==> config.mk <==
export PLATFORM = asap7
export DESIGN_NAME = md_unit
export DESIGN_NICKNAME = d
export VERILOG_FILES = /design/src/rtl/md_unit.sv
export SDC_FILE = /design/constraint.sdc
export NUM_CORES = 1
export LEC_CHECK = 0
export ABC_AREA = 1
export BUFFER_PORTS_ARGS = -buffer_cell BUFx2_ASAP7_75t_R
export CORE_MARGIN = 1.5
export CORE_UTILIZATION = 35
export CORNER = BC
export DETAILED_ROUTE_END_ITERATION = 12
export PLACE_DENSITY = 0.64
export SKIP_CTS_REPAIR_TIMING = 1
export SLEW_MARGIN = 30
export SYNTH_ARGS = -nofsm -noshare
export SYNTH_HDL_FRONTEND = slang
export SYNTH_SLANG_ARGS = --single-unit
==> constraint.sdc <==
# times in ps, capacitances in fF
create_clock -name clk -period 405 [get_ports clk]
set_input_delay 60.75 -clock clk [delete_from_list [all_inputs] [get_ports clk]]
set_output_delay 60.75 -clock clk [all_outputs]
set_load 3 [all_outputs]
==> src/rtl/md_unit.sv <==
// Iterative MIPS multiply/divide unit holding the architectural HI/LO registers.
// Optional macro MD_CANCEL_EN adds a cancel input that aborts an in-flight mul/div.
module md_unit #(
    parameter int WIDTH = 32
) (
    input  logic             clk,
    input  logic             rst_n,
    input  logic             start,
    input  logic [2:0]       op,
    input  logic [WIDTH-1:0] num1,
    input  logic [WIDTH-1:0] num2,
`ifdef MD_CANCEL_EN
    input  logic             cancel,
`endif
    output logic             busy,
    output logic             done,
    output logic [WIDTH-1:0] hi,
    output logic [WIDTH-1:0] lo
);

    typedef enum logic [1:0] {
        S_IDLE,
        S_RUN,
        S_FIX
    } state_t;

    localparam logic [2:0] OP_MTHI = 3'b100;
    localparam logic [2:0] OP_MTLO = 3'b101;
    localparam logic [5:0] LAST_STEP = 6'(WIDTH - 1);

    function automatic logic [WIDTH-1:0] f_cond_neg(input logic [WIDTH-1:0] v, input logic neg);
        return neg ? (~v + 1'b1) : v;
    endfunction

    function automatic logic [2*WIDTH-1:0] f_cond_neg_wide(input logic [2*WIDTH-1:0] v, input logic neg);
        return neg ? (~v + 1'b1) : v;
    endfunction

    state_t               r_state;
    state_t               w_state_nxt;
    logic [5:0]           r_cnt;
    logic [2*WIDTH-1:0]   r_acc;
    logic [WIDTH-1:0]     r_b;
    logic                 r_is_div;
    logic                 r_neg_q;
    logic                 r_neg_r;
    logic                 r_dz;
    logic [WIDTH-1:0]     r_hi;
    logic [WIDTH-1:0]     r_lo;
    logic                 r_done;

    logic                 w_cancel;
    logic                 w_idle;
    logic                 w_start_md;
    logic                 w_mthi;
    logic                 w_mtlo;
    logic                 w_s1;
    logic                 w_s2;
    logic [WIDTH:0]       w_sum;
    logic [2*WIDTH-1:0]   w_mul_nxt;
    logic [WIDTH:0]       w_shift;
    logic                 w_ge;
    logic [WIDTH-1:0]     w_sub;
    logic [WIDTH-1:0]     w_rem_nxt;
    logic [2*WIDTH-1:0]   w_div_nxt;
    logic [2*WIDTH-1:0]   w_prod_fix;
    logic [WIDTH-1:0]     w_quo_fix;
    logic [WIDTH-1:0]     w_rem_fix;

    assign w_idle = (r_state == S_IDLE);

`ifdef MD_CANCEL_EN
    assign w_cancel = cancel && !w_idle;
`else
    assign w_cancel = 1'b0;
`endif

    assign w_start_md = w_idle && start && !op[2];
    assign w_mthi     = w_idle && start && (op == OP_MTHI);
    assign w_mtlo     = w_idle && start && (op == OP_MTLO);

    // op[0]=0 selects the signed variants (MULT, DIV)
    assign w_s1 = !op[0] && num1[WIDTH-1];
    assign w_s2 = !op[0] && num2[WIDTH-1];

    // Multiply step: add multiplicand on LSB of multiplier, shift the 64-bit accumulator right
    always_comb begin
        w_sum     = {1'b0, r_acc[2*WIDTH-1:WIDTH]} + (r_acc[0] ? {1'b0, r_b} : '0);
        w_mul_nxt = {w_sum, r_acc[WIDTH-1:1]};
    end

    // Restoring divide step: remainder in the upper half, dividend/quotient in the lower half
    always_comb begin
        w_shift   = {r_acc[2*WIDTH-1:WIDTH], r_acc[WIDTH-1]};
        w_ge      = (w_shift >= {1'b0, r_b});
        w_sub     = w_shift[WIDTH-1:0] - r_b;
        w_rem_nxt = w_ge ? w_sub : w_shift[WIDTH-1:0];
        w_div_nxt = {w_rem_nxt, r_acc[WIDTH-2:0], w_ge};
    end

    always_comb begin
        w_prod_fix = f_cond_neg_wide(r_acc, r_neg_q);
        w_quo_fix  = f_cond_neg(r_acc[WIDTH-1:0], r_neg_q);
        w_rem_fix  = f_cond_neg(r_acc[2*WIDTH-1:WIDTH], r_neg_r);
    end

    always_comb begin
        w_state_nxt = r_state;
        case (r_state)
            S_IDLE:  if (w_start_md) w_state_nxt = S_RUN;
            S_RUN:   if (r_cnt == LAST_STEP) w_state_nxt = S_FIX;
            S_FIX:   w_state_nxt = S_IDLE;
            default: w_state_nxt = S_IDLE;
        endcase
        if (w_cancel) w_state_nxt = S_IDLE;
    end

    always_ff @(posedge clk or negedge rst_n) begin
        if (!rst_n) r_state <= S_IDLE;
        else        r_state <= w_state_nxt;
    end

    always_ff @(posedge clk or negedge rst_n) begin
        if (!rst_n) begin
            r_cnt    <= '0;
            r_acc    <= '0;
            r_b      <= '0;
            r_is_div <= 1'b0;
            r_neg_q  <= 1'b0;
            r_neg_r  <= 1'b0;
            r_dz     <= 1'b0;
            r_hi     <= '0;
            r_lo     <= '0;
            r_done   <= 1'b0;
        end else begin
            r_done <= (r_state == S_FIX) && !w_cancel;
            if (w_mthi) r_hi <= num1;
            if (w_mtlo) r_lo <= num1;
            if (w_start_md) begin
                r_cnt    <= '0;
                r_is_div <= op[1];
                r_neg_q  <= w_s1 ^ w_s2;
                r_neg_r  <= w_s1;
                r_dz     <= op[1] && (num2 == '0);
                if (op[1]) begin
                    r_acc <= {{WIDTH{1'b0}}, f_cond_neg(num1, w_s1)};
                    r_b   <= f_cond_neg(num2, w_s2);
                end else begin
                    r_acc <= {{WIDTH{1'b0}}, f_cond_neg(num2, w_s2)};
                    r_b   <= f_cond_neg(num1, w_s1);
                end
            end
            if (r_state == S_RUN) begin
                r_cnt <= r_cnt + 6'd1;
                r_acc <= r_is_div ? w_div_nxt : w_mul_nxt;
            end
            if ((r_state == S_FIX) && !w_cancel) begin
                if (r_is_div) begin
                    r_hi <= w_rem_fix;
                    r_lo <= r_dz ? {WIDTH{1'b1}} : w_quo_fix;
                end else begin
                    r_hi <= w_prod_fix[2*WIDTH-1:WIDTH];
                    r_lo <= w_prod_fix[WIDTH-1:0];
                end
            end
        end
    end

    assign busy = !w_idle;
    assign done = r_done;
    assign hi   = r_hi;
    assign lo   = r_lo;

endmodule
After elaboration in Yosys (flattened, before gate mapping):

Index checks and enable logic that the tools add are counted.

* reduce and logical (&&, ||, !) cells: 16
* bitwise gates (word level): 6
* mux-type cells: 24
* magnitude comparators: 1
* eq/ne operators: 7
* $add $sub $neg: 8

Operators by type and width (count)
* 32-bit two-way mux: 15
* 64-bit two-way mux: 4
* 32-bit by 1-bit adder with 32-bit output (second input constant): 4
* 32-bit inverter: 4
* 64-bit by 1-bit adder with 64-bit output (second input constant): 1
* 64-bit inverter: 1
* 32-bit by 32-bit adder with 33-bit output: 1
* 33-bit by 32-bit >= comparator with 1-bit output: 1
* 32-bit zero test: 1
* 32-bit subtractor: 1
* 6-bit two-way mux: 2
* 1-bit logical AND: 7
* 6-bit by 1-bit adder with 6-bit output (second input constant): 1
* 3-bit == test (second input constant): 2
* 6-bit by 5-bit == test with 1-bit output (second input constant): 1
* 2-bit nonzero test: 3
* 2-bit two-way mux: 2
* 2-bit one-hot mux with 2 select lines: 1
* 1-bit zero test: 3
* 2-bit by 1-bit == test with 1-bit output (second input constant): 1
* 2-bit == test (second input constant): 1
* 2-bit zero test: 1
* 2-bit by 1-bit != test with 1-bit output (second input constant): 1
* 2-bit != test (second input constant): 1
* 2 further kinds: 2

* input bits: 70
* logic and storage cells: 73
* bits in registers: 173
* output and inout bits: 66

Depth between registers and ports, before layout:

Gate-level depths: netlist of run 1.

* word-level depth: 6
* gate-level depth with buffers: 16

Worst setup path after synthesis of run 1:

Ideal clock, no wire load.

* path kind: register to register
* start: register r_acc[0]
* end: register r_acc[43]
* arrival: 291.5 ps
* clock period less this slack: 306.5 ps
* data required time: 390.0 ps
* path buffers: 2
* setup slack: 98.5 ps
* stages on the path, launching flop included: 14
* cell sequence: DFFASRHQNx1 -> BUFx3 -> BUFx2 -> NOR2x1 -> NAND2x1 -> FAx1 -> NAND3x1 -> AOI21x1 -> NAND3x1 -> NAND2x1 -> OA21x2 -> AO21x1 -> AO21x1 -> NAND2x1

* longest elaborated chain between the ends: 4

Ends and longest elaborated chain
* start, declared: line 42 `logic [2*WIDTH-1:0] r_acc;`
* start signal, assigned: line 146 `r_acc <= {{WIDTH{1'b0}}, f_cond_neg(num1, w_s1)};`
* start signal, assigned: line 149 `r_acc <= {{WIDTH{1'b0}}, f_cond_neg(num2, w_s2)};`
* start signal, assigned: line 155 `r_acc <= r_is_div ? w_div_nxt : w_mul_nxt;`
* 32-bit two-way mux: line 88 `w_sum = {1'b0, r_acc[2*WIDTH-1:WIDTH]} + (r_acc[0] ? {1'b0, r_b} : '0);`
* 32-bit by 32-bit adder with 33-bit output: line 88
* 64-bit two-way mux: line 155
* 64-bit two-way mux: line 153 `if (r_state == S_RUN) begin`

Every way passes these cells.
A chain may end at the register's enable or synchronous reset.

Worst setup path in the final report of run 1:

* start: register r_acc[60]
* end: register r_acc[52]

* longest elaborated chain between the ends: 4

Ends and longest elaborated chain
* 33-bit by 32-bit >= comparator with 1-bit output: line 95 `w_ge = (w_shift >= {1'b0, r_b});`
* 32-bit two-way mux: line 97 `w_rem_nxt = w_ge ? w_sub : w_shift[WIDTH-1:0];`
* 64-bit two-way mux: line 155
* 64-bit two-way mux: line 153

Every way passes these cells.

==> results by group, run 1 <==
Synth
  • Synth top area cells: DFFASRHQNx1, OAI21x1, NAND2x1
  • Synth area leader: DFFASRHQNx1
  • Ys flop type: DFFASRHQNx1
  • Ys Warns: 1
  • Top cells by count, synth: INVx1, NAND2x1, NOR2x1, AO21x1, OAI21x1
  • FF+latch count, synth: 173
  • Sequential fraction of the synthesis area: 20.8%
  • Top-count cell post-synth: INVx1
  • Syn avg cell area: 0.113 um2
  • Synth top area share: 20.8%
  • Synth Cell Area: 315 um2
  • Syn Inst Count: 2791
  • Unique masters post-synth: 46
  • Ys async rst share: 100%

Die
  • Core ar.: 890 um2
  • I/O pin count: 136
  • Initial Utilization: 35.4%
  • DIE HEIGHT: 33.0 um
  • Die width: 33.0 um
  • Site Rows: 110
  • Die area: 1090 um2

Pwr
  • Net Sw Power: 0.00433 W
  • Gate power share: 72.8%
  • P_int: 0.00384 W
  • Clock Power Share: 9.7%
  • Peak VDD IR: 9.13 mV
  • Static leakage: 193 nW
  • Flop pwr share: 17.5%
  • Pwr/cell area: 23900 nW/um2
  • Switching share of power: 53.0%

GRT
  • Vias in the first global route: 21946
  • Pin count of the biggest net entering global routing: 78
  • GRT overflow: 0
  • First-pass GRT wire length: 14200 um
  • Total GRT Usage: 10.9%

Clock tree
  • CTS Buf Count: 17
  • CTS tree: built
  • Clock root buffer: BUFx8
  • Worst-skew pair later-pin latency: 67 ps
  • Clk sinks: 173
  • Clock transition at the registers of the reported paths: 14 ps
  • H-tree lvl count: 4
  • Buffer depth of the longest clock path: 2

Timing
  • Slew at the pin closest to its max-slew limit: 176 ps
  • Fin crit period: 347 ps
  • Max Freq: 2.88 GHz
  • Final Hold Viols: 0
  • Final Cycle Share: 85.6%
  • Final WS setup: 58.3 ps
  • Clk_skew: 10.2 ps
  • Max Slew Vio Count: 0
  • RSZ-0062 raised after global routing: false
  • Final Setup Violations: 0
  • Slew headroom: 45.1%
  • Total Negative Setup Slacks: 0 ps

Detailed routing
  • DR top layer: M6
  • M4 WL: 1500 um
  • Antenna-violating nets left: 0
  • Number of detailed-route iterations in the first pass: 4
  • DRT M2 WL: 3800 um
  • Via count: 26253
  • Vias/cell: 7.95
  • WL M3: 4610 um
  • DRT iter0 DRCs: 567
  • DRC: 0
  • DRT Wirelength: 10100 um
  • WL/cell: 3.06 um

Critical path
  • Critical path data arrival time: 393 ps
  • Crit path kind: reg2reg
  • Endpoint class of the critical path: flop
  • CP Capture Point: r_acc[52]$_DFFE_PN0P_
  • Crit path required time: 452 ps
  • Slowest cell on the critical path: DFFASRHQNx1
  • Worst Setup SP: r_acc[60]$_DFFE_PN0P_
  • Crit path max fanout: 28
  • RR Endpoint: r_acc[52]$_DFFE_PN0P_
  • Most used cell, CP: NAND2x1
  • R2R setup slack: 58 ps
  • CP Cell Sequence: INVx2, NAND2x1, NAND2x1, NOR2x2, NAND2x1, NOR2x1, NAND2x1, OAI21x1, AOI21x1, NAND2x2, BUFx3, NAND2x1, AOI21x1, OAI21x1
  • Max incr delay on CP: 63 ps
  • Family with the most delay on the worst path: simple AND/OR/NAND/NOR gates
  • Reg2Reg Depth: 14
  • Instance count on the critical path: 14
  • Buf+Inv Stages, Crit Path: 2
  • Worst Setup Start Kind: flop
  • Launching point of the worst reg2reg path: r_acc[60]$_DFFE_PN0P_

Layout
  • Number of fill cells: 4606
  • Area growth from synthesis to layout: 8.73%
  • Diode count: 0
  • Fraction of layout cells with a size suffix above 1: 22.5%
  • Fin nets: 3085

Run
  • Max Cap Violations: 0

Placed design
  • I/O Buffers: 135
  • Routability cong.: 0.640
  • Final HPWL DP: 8390 um
  • Setup WS pre-CTS: 70.4 ps

Status
  • Outcome: finished clean

Min path
  • Hold Path Class: in2async
## cell usage in the layout (no fill, tap or decap), types with 85 or more instances in the layout
master / n
DFFASRHQNx1: 173
BUFx2: 134
AOI21x1: 192
OA21x2: 85
NOR2x1: 308
TIEHIx1: 173
AO21x1: 273
INVx1: 398
NAND2x1: 318
OAI21x1: 273
AND2x2: 137
XOR2x2: 125
## registers in the layout, indices dropped and copies added, names as in the netlist
| signal | flops |
|---|---|
| r_neg_q | 1 |
| r_state | 2 |
| r_b | 32 |
| r_dz | 1 |
| hi | 32 |
| r_is_div | 1 |
| r_neg_r | 1 |
| done | 1 |
| r_acc | 64 |
| lo | 32 |
| r_cnt | 6 |
## layer usage
layer / vias to the layer above / global-route usage, %
M1: 9358 / -
M2: 14683 / 26.4
M3: 2038 / 20.6
M4: 168 / 4.69
M5: 6 / 1.53
M6: 0 / 0
M7: - / 0
## worst min path at each step
stage / to / cells past startpoint / slack (ps)
floorplan: lo[11]$_DFFE_PN0P_ / 1 / 37
detailed placement: lo[17]$_DFFE_PN0P_ / 1 / 38
CTS: r_dz$_DFFE_PN0P_ / 3 / 13
finish: lo[27]$_DFFE_PN0P_ / 1 / 9
global route: lo[27]$_DFFE_PN0P_ / 1 / 6
global placement: lo[17]$_DFFE_PN0P_ / 1 / 38
## cells by family (layout without fill, tap and decap cells)
logic type	Yosys count	after routing	share of synthesized area, %
buffers and inverters	559	622	9.64
other	1	173	0.0139
AND/OR/NAND/NOR	959	959	28.4
flip-flops	173	173	20.8
adder cells (fa/ha/maj)	4	4	0.213
XOR/XNOR	168	168	8.57
AO/OA/AOI/OAI	927	927	32.3
## power groups by stage
stage	Sequential [W]	Combinational (W)	Clock, W
floorplan	0.00113	0.00545	0
finish	0.00143	0.00595	0.000793
global route	0.00144	0.00615	0.000819
global placement	0.00143	0.00586	0
CTS	0.00142	0.00589	0.000799
detailed placement	0.00143	0.00588	0
## final cells by class
cell class	instances	area, um2	area share, %
inverters	409	18.1	5.28
repair buffers	181	14.5	4.22
multi-input cells	2058	219	64.0
flip-flops and latches	173	65.6	19.1
tie cells	173	7.57	2.21
clock inverters	15	4.37	1.28
well taps	276	8.05	2.35
clock buffers	17	5.31	1.55
## per-stage QoR
| step | cells | util (%) | instance area (um2) | hold slack, ps | power (W) |
|---|---|---|---|---|---|
| 6_report | 3302 | 38.5 | 343 | 9.40 | 0.00818 |
| 5_1_grt | 3302 | 38.5 | 343 | 6.27 | 0.00841 |
| 4_1_cts | 3301 | 38.5 | 342 | 13.4 | 0.00810 |
| 3_5_place_dp | 3269 | 37.4 | 333 | 38.0 | 0.00731 |
| 3_3_place_gp | 3269 | 37.4 | 333 | 37.8 | 0.00729 |
| 2_1_floorplan | 2963 | - | 323 | 36.9 | 0.00658 |
Power figures use the tool's default switching activity.
==> inputs of run 2 (changes only) <==
- PLACE_DENSITY: 0.64 -> 0.62
- RECOVER_POWER: not set -> 25
==> run 2 against run 1 <==
  * Worst hold slack better by 7.2 ps
  * Clock-buffer cell count up 3
  * Power about the same
  * Die area unchanged
  * Register-to-register slack worse by 12 ps
  * Global-route usage up 0.063 points
  * Sequential cell count unchanged
  * Critical path type unchanged
  * Critical endpoint is now r_acc[34]$_DFFE_PN0P_
  * Largest cell class unchanged
==> results by group, run 2 (synthesis results as in run 1) <==
Layout
  • Commonest cells after routing, fill and taps aside: INVx1, NAND2x1, NOR2x1 (unchanged)
  • Commonest non-fill, non-tap cell in the layout: INVx1 (unchanged)
  • Area growth from synthesis to layout: 8.42% (was 8.73%)
  • Number of fill cells: 4723 (was 4606)
  • Max reg flops: 64 (unchanged)
  • Fin nets: 3091 (was 3085)
  • Diode count: 0 (unchanged)
  • Reg with most FFs: r_acc (unchanged)
  • Fraction of layout cells with a size suffix above 1: 22.6% (was 22.5%)

Timing
  • Max Freq: 2.79 GHz (was 2.88 GHz)
  • Final Setup Violations: 0 (unchanged)
  • Final Hold Viols: 0 (unchanged)
  • Slew headroom: 6.24% (was 45.1%)
  • Final WS setup: 46.7 ps (was 58.3 ps)
  • Slew at the pin closest to its max-slew limit: 300 ps (was 176 ps)
  • Max Slew Vio Count: 0 (unchanged)
  • Total Negative Setup Slacks: 0 ps (unchanged)
  • Fin crit period: 358 ps (was 347 ps)
  • Final Cycle Share: 88.5% (was 85.6%)
  • RSZ-0062 raised after global routing: false (unchanged)
  • Clk_skew: 10.7 ps (was 10.2 ps)

Detailed routing
  • DRT M2 WL: 3990 um (was 3800 um)
  • DRT iter0 DRCs: 530 (was 567)
  • DRC: 0 (unchanged)
  • Number of detailed-route iterations in the first pass: 5 (was 4)
  • Vias/cell: 7.84 (was 7.95)
  • WL M3: 4530 um (was 4610 um)
  • M4 WL: 1420 um (was 1500 um)
  • WL/cell: 3.07 um (was 3.06 um)
  • Antenna-violating nets left: 0 (unchanged)
  • DRT Wirelength: 10100 um (about the same)
  • Via count: 25944 (was 26253)

Critical path
  • R2R setup slack: 47 ps (was 58 ps)
  • RR Endpoint: r_acc[34]$_DFFE_PN0P_ (was r_acc[52]$_DFFE_PN0P_)
  • CP Cell Sequence: XNOR2x2, NAND2x2, NOR2x2, NAND2x2, OR2x2, NOR2x2, OAI21x1, NAND2x2, INVx5, AND3x1, OAI21x1, NAND2x2 (was INVx2, NAND2x1, NAND2x1, NOR2x2, NAND2x1, NOR2x1, NAND2x1, OAI21x1, AOI21x1, NAND2x2, BUFx3, NAND2x1, AOI21x1, OAI21x1)
  • Most used cell, CP: NAND2x2 (was NAND2x1)
  • Slowest cell on the critical path: DFFASRHQNx1 (unchanged)
  • Crit path required time: 449 ps (was 452 ps)
  • Critical path data arrival time: 403 ps (was 393 ps)
  • Reg2Reg Depth: 12 (was 14)
  • Worst Setup Start Kind: flop (unchanged)
  • Crit path max fanout: 18 (was 28)
  • Endpoint class of the critical path: flop (unchanged)
  • Crit path kind: reg2reg (unchanged)
  • Launching point of the worst reg2reg path: r_acc[51]$_DFFE_PN0P_ (was r_acc[60]$_DFFE_PN0P_)
  • Max incr delay on CP: 76 ps (was 63 ps)

Die
  • I/O pin count: 136 (unchanged)
  • Initial Utilization: 35.4% (unchanged)
  • Die area: 1090 um2 (unchanged)
  • Core ar.: 890 um2 (unchanged)
  • Die width: 33.0 um (unchanged)
  • DIE HEIGHT: 33.0 um (unchanged)
  • Site Rows: 110 (unchanged)

Placed design
  • Setup WS pre-CTS: 60.4 ps (was 70.4 ps)
  • I/O Buffers: 135 (unchanged)
  • Routability cong.: 0.643 (was 0.640)
  • Final HPWL DP: 8490 um (was 8390 um)

Clock tree
  • Clk sinks: 173 (unchanged)
  • Clock root buffer: BUFx8 (unchanged)
  • Clock transition at the registers of the reported paths: 12 ps (was 14 ps)
  • H-tree lvl count: 4 (unchanged)
  • CTS Buf Count: 17 (unchanged)
  • Worst-skew pair later-pin latency: 67 ps (about the same)
  • CTS tree: built (unchanged)
  • Buffer depth of the longest clock path: 2 (unchanged)

Pwr
  • Peak VDD IR: 6.97 mV (was 9.13 mV)
  • Static leakage: 193 nW (about the same)
  • Pwr/cell area: 23900 nW/um2 (about the same)

Min path
  • Hold Path Class: in2async (unchanged)

GRT
  • Vias in the first global route: 21840 (was 21946)
  • First-pass GRT wire length: 14300 um (was 14200 um)
  • GRT overflow: 0 (unchanged)
  • Total GRT Usage: 11.0% (was 10.9%)
  • Pin count of the biggest net entering global routing: 72 (was 78)

Status
  • Outcome: finished clean (unchanged)

Run
  • Max Cap Violations: 0 (unchanged)
[run 2: cell types whose count changed in the layout (fill, tap and decap cells not counted), sizes merged]
cell | before | now
BUF | 198 | 207
CKINVDC | 12 | 7
INV | 412 | 414
[run 2: worst max-delay path: cells and delay by family (launching register included)]
family	cells	cell delay (ps)
flip-flops	1	76
XOR/XNOR	1	40
AND/OR/NAND/NOR	8	144
buffers and inverters	1	29
AO/OA/AOI/OAI	2	38
[run 2: metal layers]
metal	up-vias	part of all wire (%)	GRT usage [%]
M4	135	14	4.45
M5	2	2.0	1.69
M7	-	0	0
M2	14378	39	27.3
M3	2058	45	20.3
M6	0	0.030	0
M1	9371	-	-
[run 2: layout make-up]
type,count,area (um2),share of cell area [%]
multi-input combinational,2058,219,64.2
tap,276,8.05,2.36
clock buffer,20,5.69,1.66
sequential,173,65.6,19.2
timing repair buffer,187,14.7,4.30
inverter,409,18.1,5.30
clock inverter,12,2.83,0.828
tie,173,7.57,2.21
[run 2: how the worst max path moves through the flow]
stage,start,slack (ps),depth (start not counted),to
after floorplan,r_acc[0]$_DFFE_PN0P_,99,13,r_acc[43]$_DFFE_PN0P_
after global placement,r_acc[51]$_DFFE_PN0P_,64,12,r_acc[34]$_DFFE_PN0P_
after detailed placement,r_acc[37]$_DFFE_PN0P_,60,13,r_acc[34]$_DFFE_PN0P_
after CTS,r_acc[51]$_DFFE_PN0P_,51,12,r_acc[34]$_DFFE_PN0P_
after global routing,r_acc[37]$_DFFE_PN0P_,34,14,r_acc[51]$_DFFE_PN0P_
final,r_acc[51]$_DFFE_PN0P_,47,12,r_acc[34]$_DFFE_PN0P_
[run 2: report_power, final]
group	leakage [nW]	total (W)	internal [W]	switching (W)
Clock	6.83	0.000766	0.000429	0.000337
Combinational	166	0.00601	0.00249	0.00352
Sequential	20.0	0.00140	0.000942	0.000462
Total	193	0.00818	0.00386	0.00432
[run 2: metrics by stage]
step                      total power (W)  hold slack (ps)  instance area (um2)  utilization, %  std cells
after floorplan                   0.00658             36.9                  323               -       2963
after detailed placement          0.00734             38.5                  333            37.4       3275
after CTS                         0.00811            -2.51                  342            38.4       3307
after global routing              0.00842             15.2                  342            38.4       3308
final                             0.00818             16.6                  342            38.4       3308
after global placement            0.00734             38.0                  333            37.4       3275
==> inputs of run 3 (changes only) <==
- CELL_PAD_IN_SITES_DETAIL_PLACEMENT: not set -> 2
- CELL_PAD_IN_SITES_GLOBAL_PLACEMENT: not set -> 2
- PLACE_DENSITY: 0.62 -> 0.83
==> run 3 against run 2 <==
  * Fmax is 4.6% lower
  * Final area is 0.12% higher
  * Clock skew is 2.6 ps lower
  * Combinational power is 2% higher
  * Global-route usage is 1.6 points higher
  * Utilization hardly changed
  * Register-to-register slack worse by 17 ps
  * Non-clock buffer count is 1 higher
  * First-iteration DRC count is 10% lower
  * Setup slack worse by 17 ps
  * Die area stayed put
  * Sequential share of layout area hardly changed
  * Critical path type unchanged
  * Critical endpoint is now r_acc[60]$_DFFE_PN0P_
  * Largest power group unchanged
==> results by group, run 3 (synthesis results as in run 1) <==
Status
  • Outcome: finished clean (unchanged)

Timing
  • Clk_skew: 8.12 ps (was 10.7 ps)
  • Final Cycle Share: 92.8% (was 88.5%)
  • Final Hold Viols: 0 (unchanged)
  • RSZ-0062 raised after global routing: false (unchanged)
  • Slew at the pin closest to its max-slew limit: 263 ps (was 300 ps)
  • Max Slew Vio Count: 0 (unchanged)
  • Final Setup Violations: 0 (unchanged)
  • Slew headroom: 17.9% (was 6.24%)
  • Max Freq: 2.66 GHz (was 2.79 GHz)
  • Total Negative Setup Slacks: 0 ps (unchanged)
  • Fin crit period: 376 ps (was 358 ps)

Layout
  • Commonest cells after routing, fill and taps aside: INVx1, NAND2x1, NOR2x1 (unchanged)
  • Fraction of layout cells with a size suffix above 1: 22.7% (was 22.6%)
  • Reg with most FFs: r_acc (unchanged)
  • Fin nets: 3092 (was 3091)
  • Diode count: 0 (unchanged)
  • Area growth from synthesis to layout: 8.55% (was 8.42%)
  • Commonest non-fill, non-tap cell in the layout: INVx1 (unchanged)
  • Core Util, Final: 38.4% (about the same)
  • Max reg flops: 64 (unchanged)

Detailed routing
  • Number of detailed-route iterations in the first pass: 5 (unchanged)
  • Antenna-violating nets left: 0 (unchanged)
  • DRC: 0 (unchanged)
  • DRT iter0 DRCs: 475 (was 530)
  • DRT M2 WL: 4380 um (was 3990 um)
  • Vias/cell: 8.12 (was 7.84)
  • Via count: 26868 (was 25944)
  • WL M3: 5730 um (was 4530 um)
  • DRT Wirelength: 11600 um (was 10100 um)
  • WL/cell: 3.49 um (was 3.07 um)
  • M4 WL: 1190 um (was 1420 um)

Run
  • Max Cap Violations: 0 (unchanged)

Die
  • Site Rows: 110 (unchanged)
  • Initial Utilization: 35.4% (unchanged)
  • Die area: 1090 um2 (unchanged)
  • Die width: 33.0 um (unchanged)
  • I/O pin count: 136 (unchanged)
  • DIE HEIGHT: 33.0 um (unchanged)
  • Core ar.: 890 um2 (unchanged)

Clock tree
  • CTS Buf Count: 17 (unchanged)
  • Clk sinks: 173 (unchanged)
  • H-tree lvl count: 4 (unchanged)
  • Clock transition at the registers of the reported paths: 13 ps (was 12 ps)
  • Clock root buffer: BUFx8 (unchanged)
  • Worst-skew pair later-pin latency: 67 ps (about the same)
  • CTS tree: built (unchanged)
  • Buffer depth of the longest clock path: 2 (unchanged)

GRT
  • Total GRT Usage: 12.5% (was 11.0%)
  • Pin count of the biggest net entering global routing: 75 (was 72)
  • GRT overflow: 0 (unchanged)
  • First-pass GRT wire length: 16300 um (was 14300 um)
  • Vias in the first global route: 24533 (was 21840)

Critical path
  • Critical path data arrival time: 425 ps (was 403 ps)
  • Crit path max fanout: 33 (was 18)
  • Worst Setup Start Kind: flop (unchanged)
  • Worst Setup SP: r_acc[37]$_DFFE_PN0P_ (was r_acc[51]$_DFFE_PN0P_)
  • Launching point of the worst reg2reg path: r_acc[37]$_DFFE_PN0P_ (was r_acc[51]$_DFFE_PN0P_)
  • Endpoint class of the critical path: flop (unchanged)
  • Crit path kind: reg2reg (unchanged)
  • Crit path required time: 455 ps (was 449 ps)

Placed design
  • I/O Buffers: 135 (unchanged)
  • Final HPWL DP: 9620 um (was 8490 um)
  • Routability cong.: 0.638 (was 0.643)

Pwr
  • Peak VDD IR: 7.32 mV (was 6.97 mV)
  • Pwr/cell area: 24300 nW/um2 (was 23900 nW/um2)
  • Static leakage: 194 nW (was 193 nW)

Min path
  • Worst hold path startpoint: num2[30]
  • Hold Path Class: in2reg (was in2async)
-- run 3: cell count changes in the layout (fill, tap and decap cells not counted), sizes merged --
cell / delta
CKINVDC: -1
BUF: +1
INV: +1
-- run 3: layout make-up --
cell class                 instances  area (um2)
inverter                         409        18.1
clock inverter                    12        2.62
sequential                       173        65.6
tap                              276        8.05
timing repair buffer             188        15.2
clock buffer                      20        5.79
tie                              173        7.57
fill                            5649         548
multi-input combinational       2058         219
-- run 3: stage by stage --
stage	instances	worst slack, ps	power (W)	hold WS, ps	area, um2
2_1_floorplan	2963	98.5	0.00658	36.9	323
3_3_place_gp	3275	62.6	0.00734	38.1	333
3_5_place_dp	3275	53.2	0.00744	38.5	333
4_1_cts	3307	49.8	0.00824	8.37	342
5_1_grt	3309	22.6	0.00853	14.6	342
6_report	3309	29.3	0.00832	16.6	342
-- run 3: worst paths after layout --
| path | end | slack, ps | depth (start not counted) |
|---|---|---|---|
| min | r_dz$_DFFE_PN0P_ | 17 | 3 |
| max | r_acc[60]$_DFFE_PN0P_ | 29 | 13 |
| max reg2reg | r_acc[60]$_DFFE_PN0P_ | 29 | 13 |
| min in group asynchronous | r_b[12]$_DFFE_PN0P_ | 24 | 1 |
| min reg2reg | lo[7]$_DFFE_PN0P_ | 38 | 1 |
| max in group asynchronous | hi[19]$_DFFE_PN0P_ | 230 | 2 |
-- run 3: report_power, final --
group	switching (W)	internal, W	leakage [nW]
Sequential	0.000460	0.000941	20.0
Combinational	0.00362	0.00251	167
Clock	0.000344	0.000439	6.95
-- run 3: per-layer routing --
layer	track usage [%]	vias up	share of wire (%)
M7	0	-	0.035
M6	0	2	0.043
M5	1.72	6	2.1
M4	3.34	169	10
M3	26.2	1645	50
M2	29.3	15674	38
M1	-	9372	-
-- run 3: worst max-delay path, cell delays in order, from the launching register on --
cell         delay [ps]
DFFASRHQNx1          65
INVx1                27
NAND2x1              22
OAI21x1              17
AOI21x1              11
INVx1                12
AOI21x1              21
NOR2x2               13
OAI21x1              28
NAND2x2              32
BUFx6f               28
NAND3x1              30
AOI21x1              13
OAI21x1              10
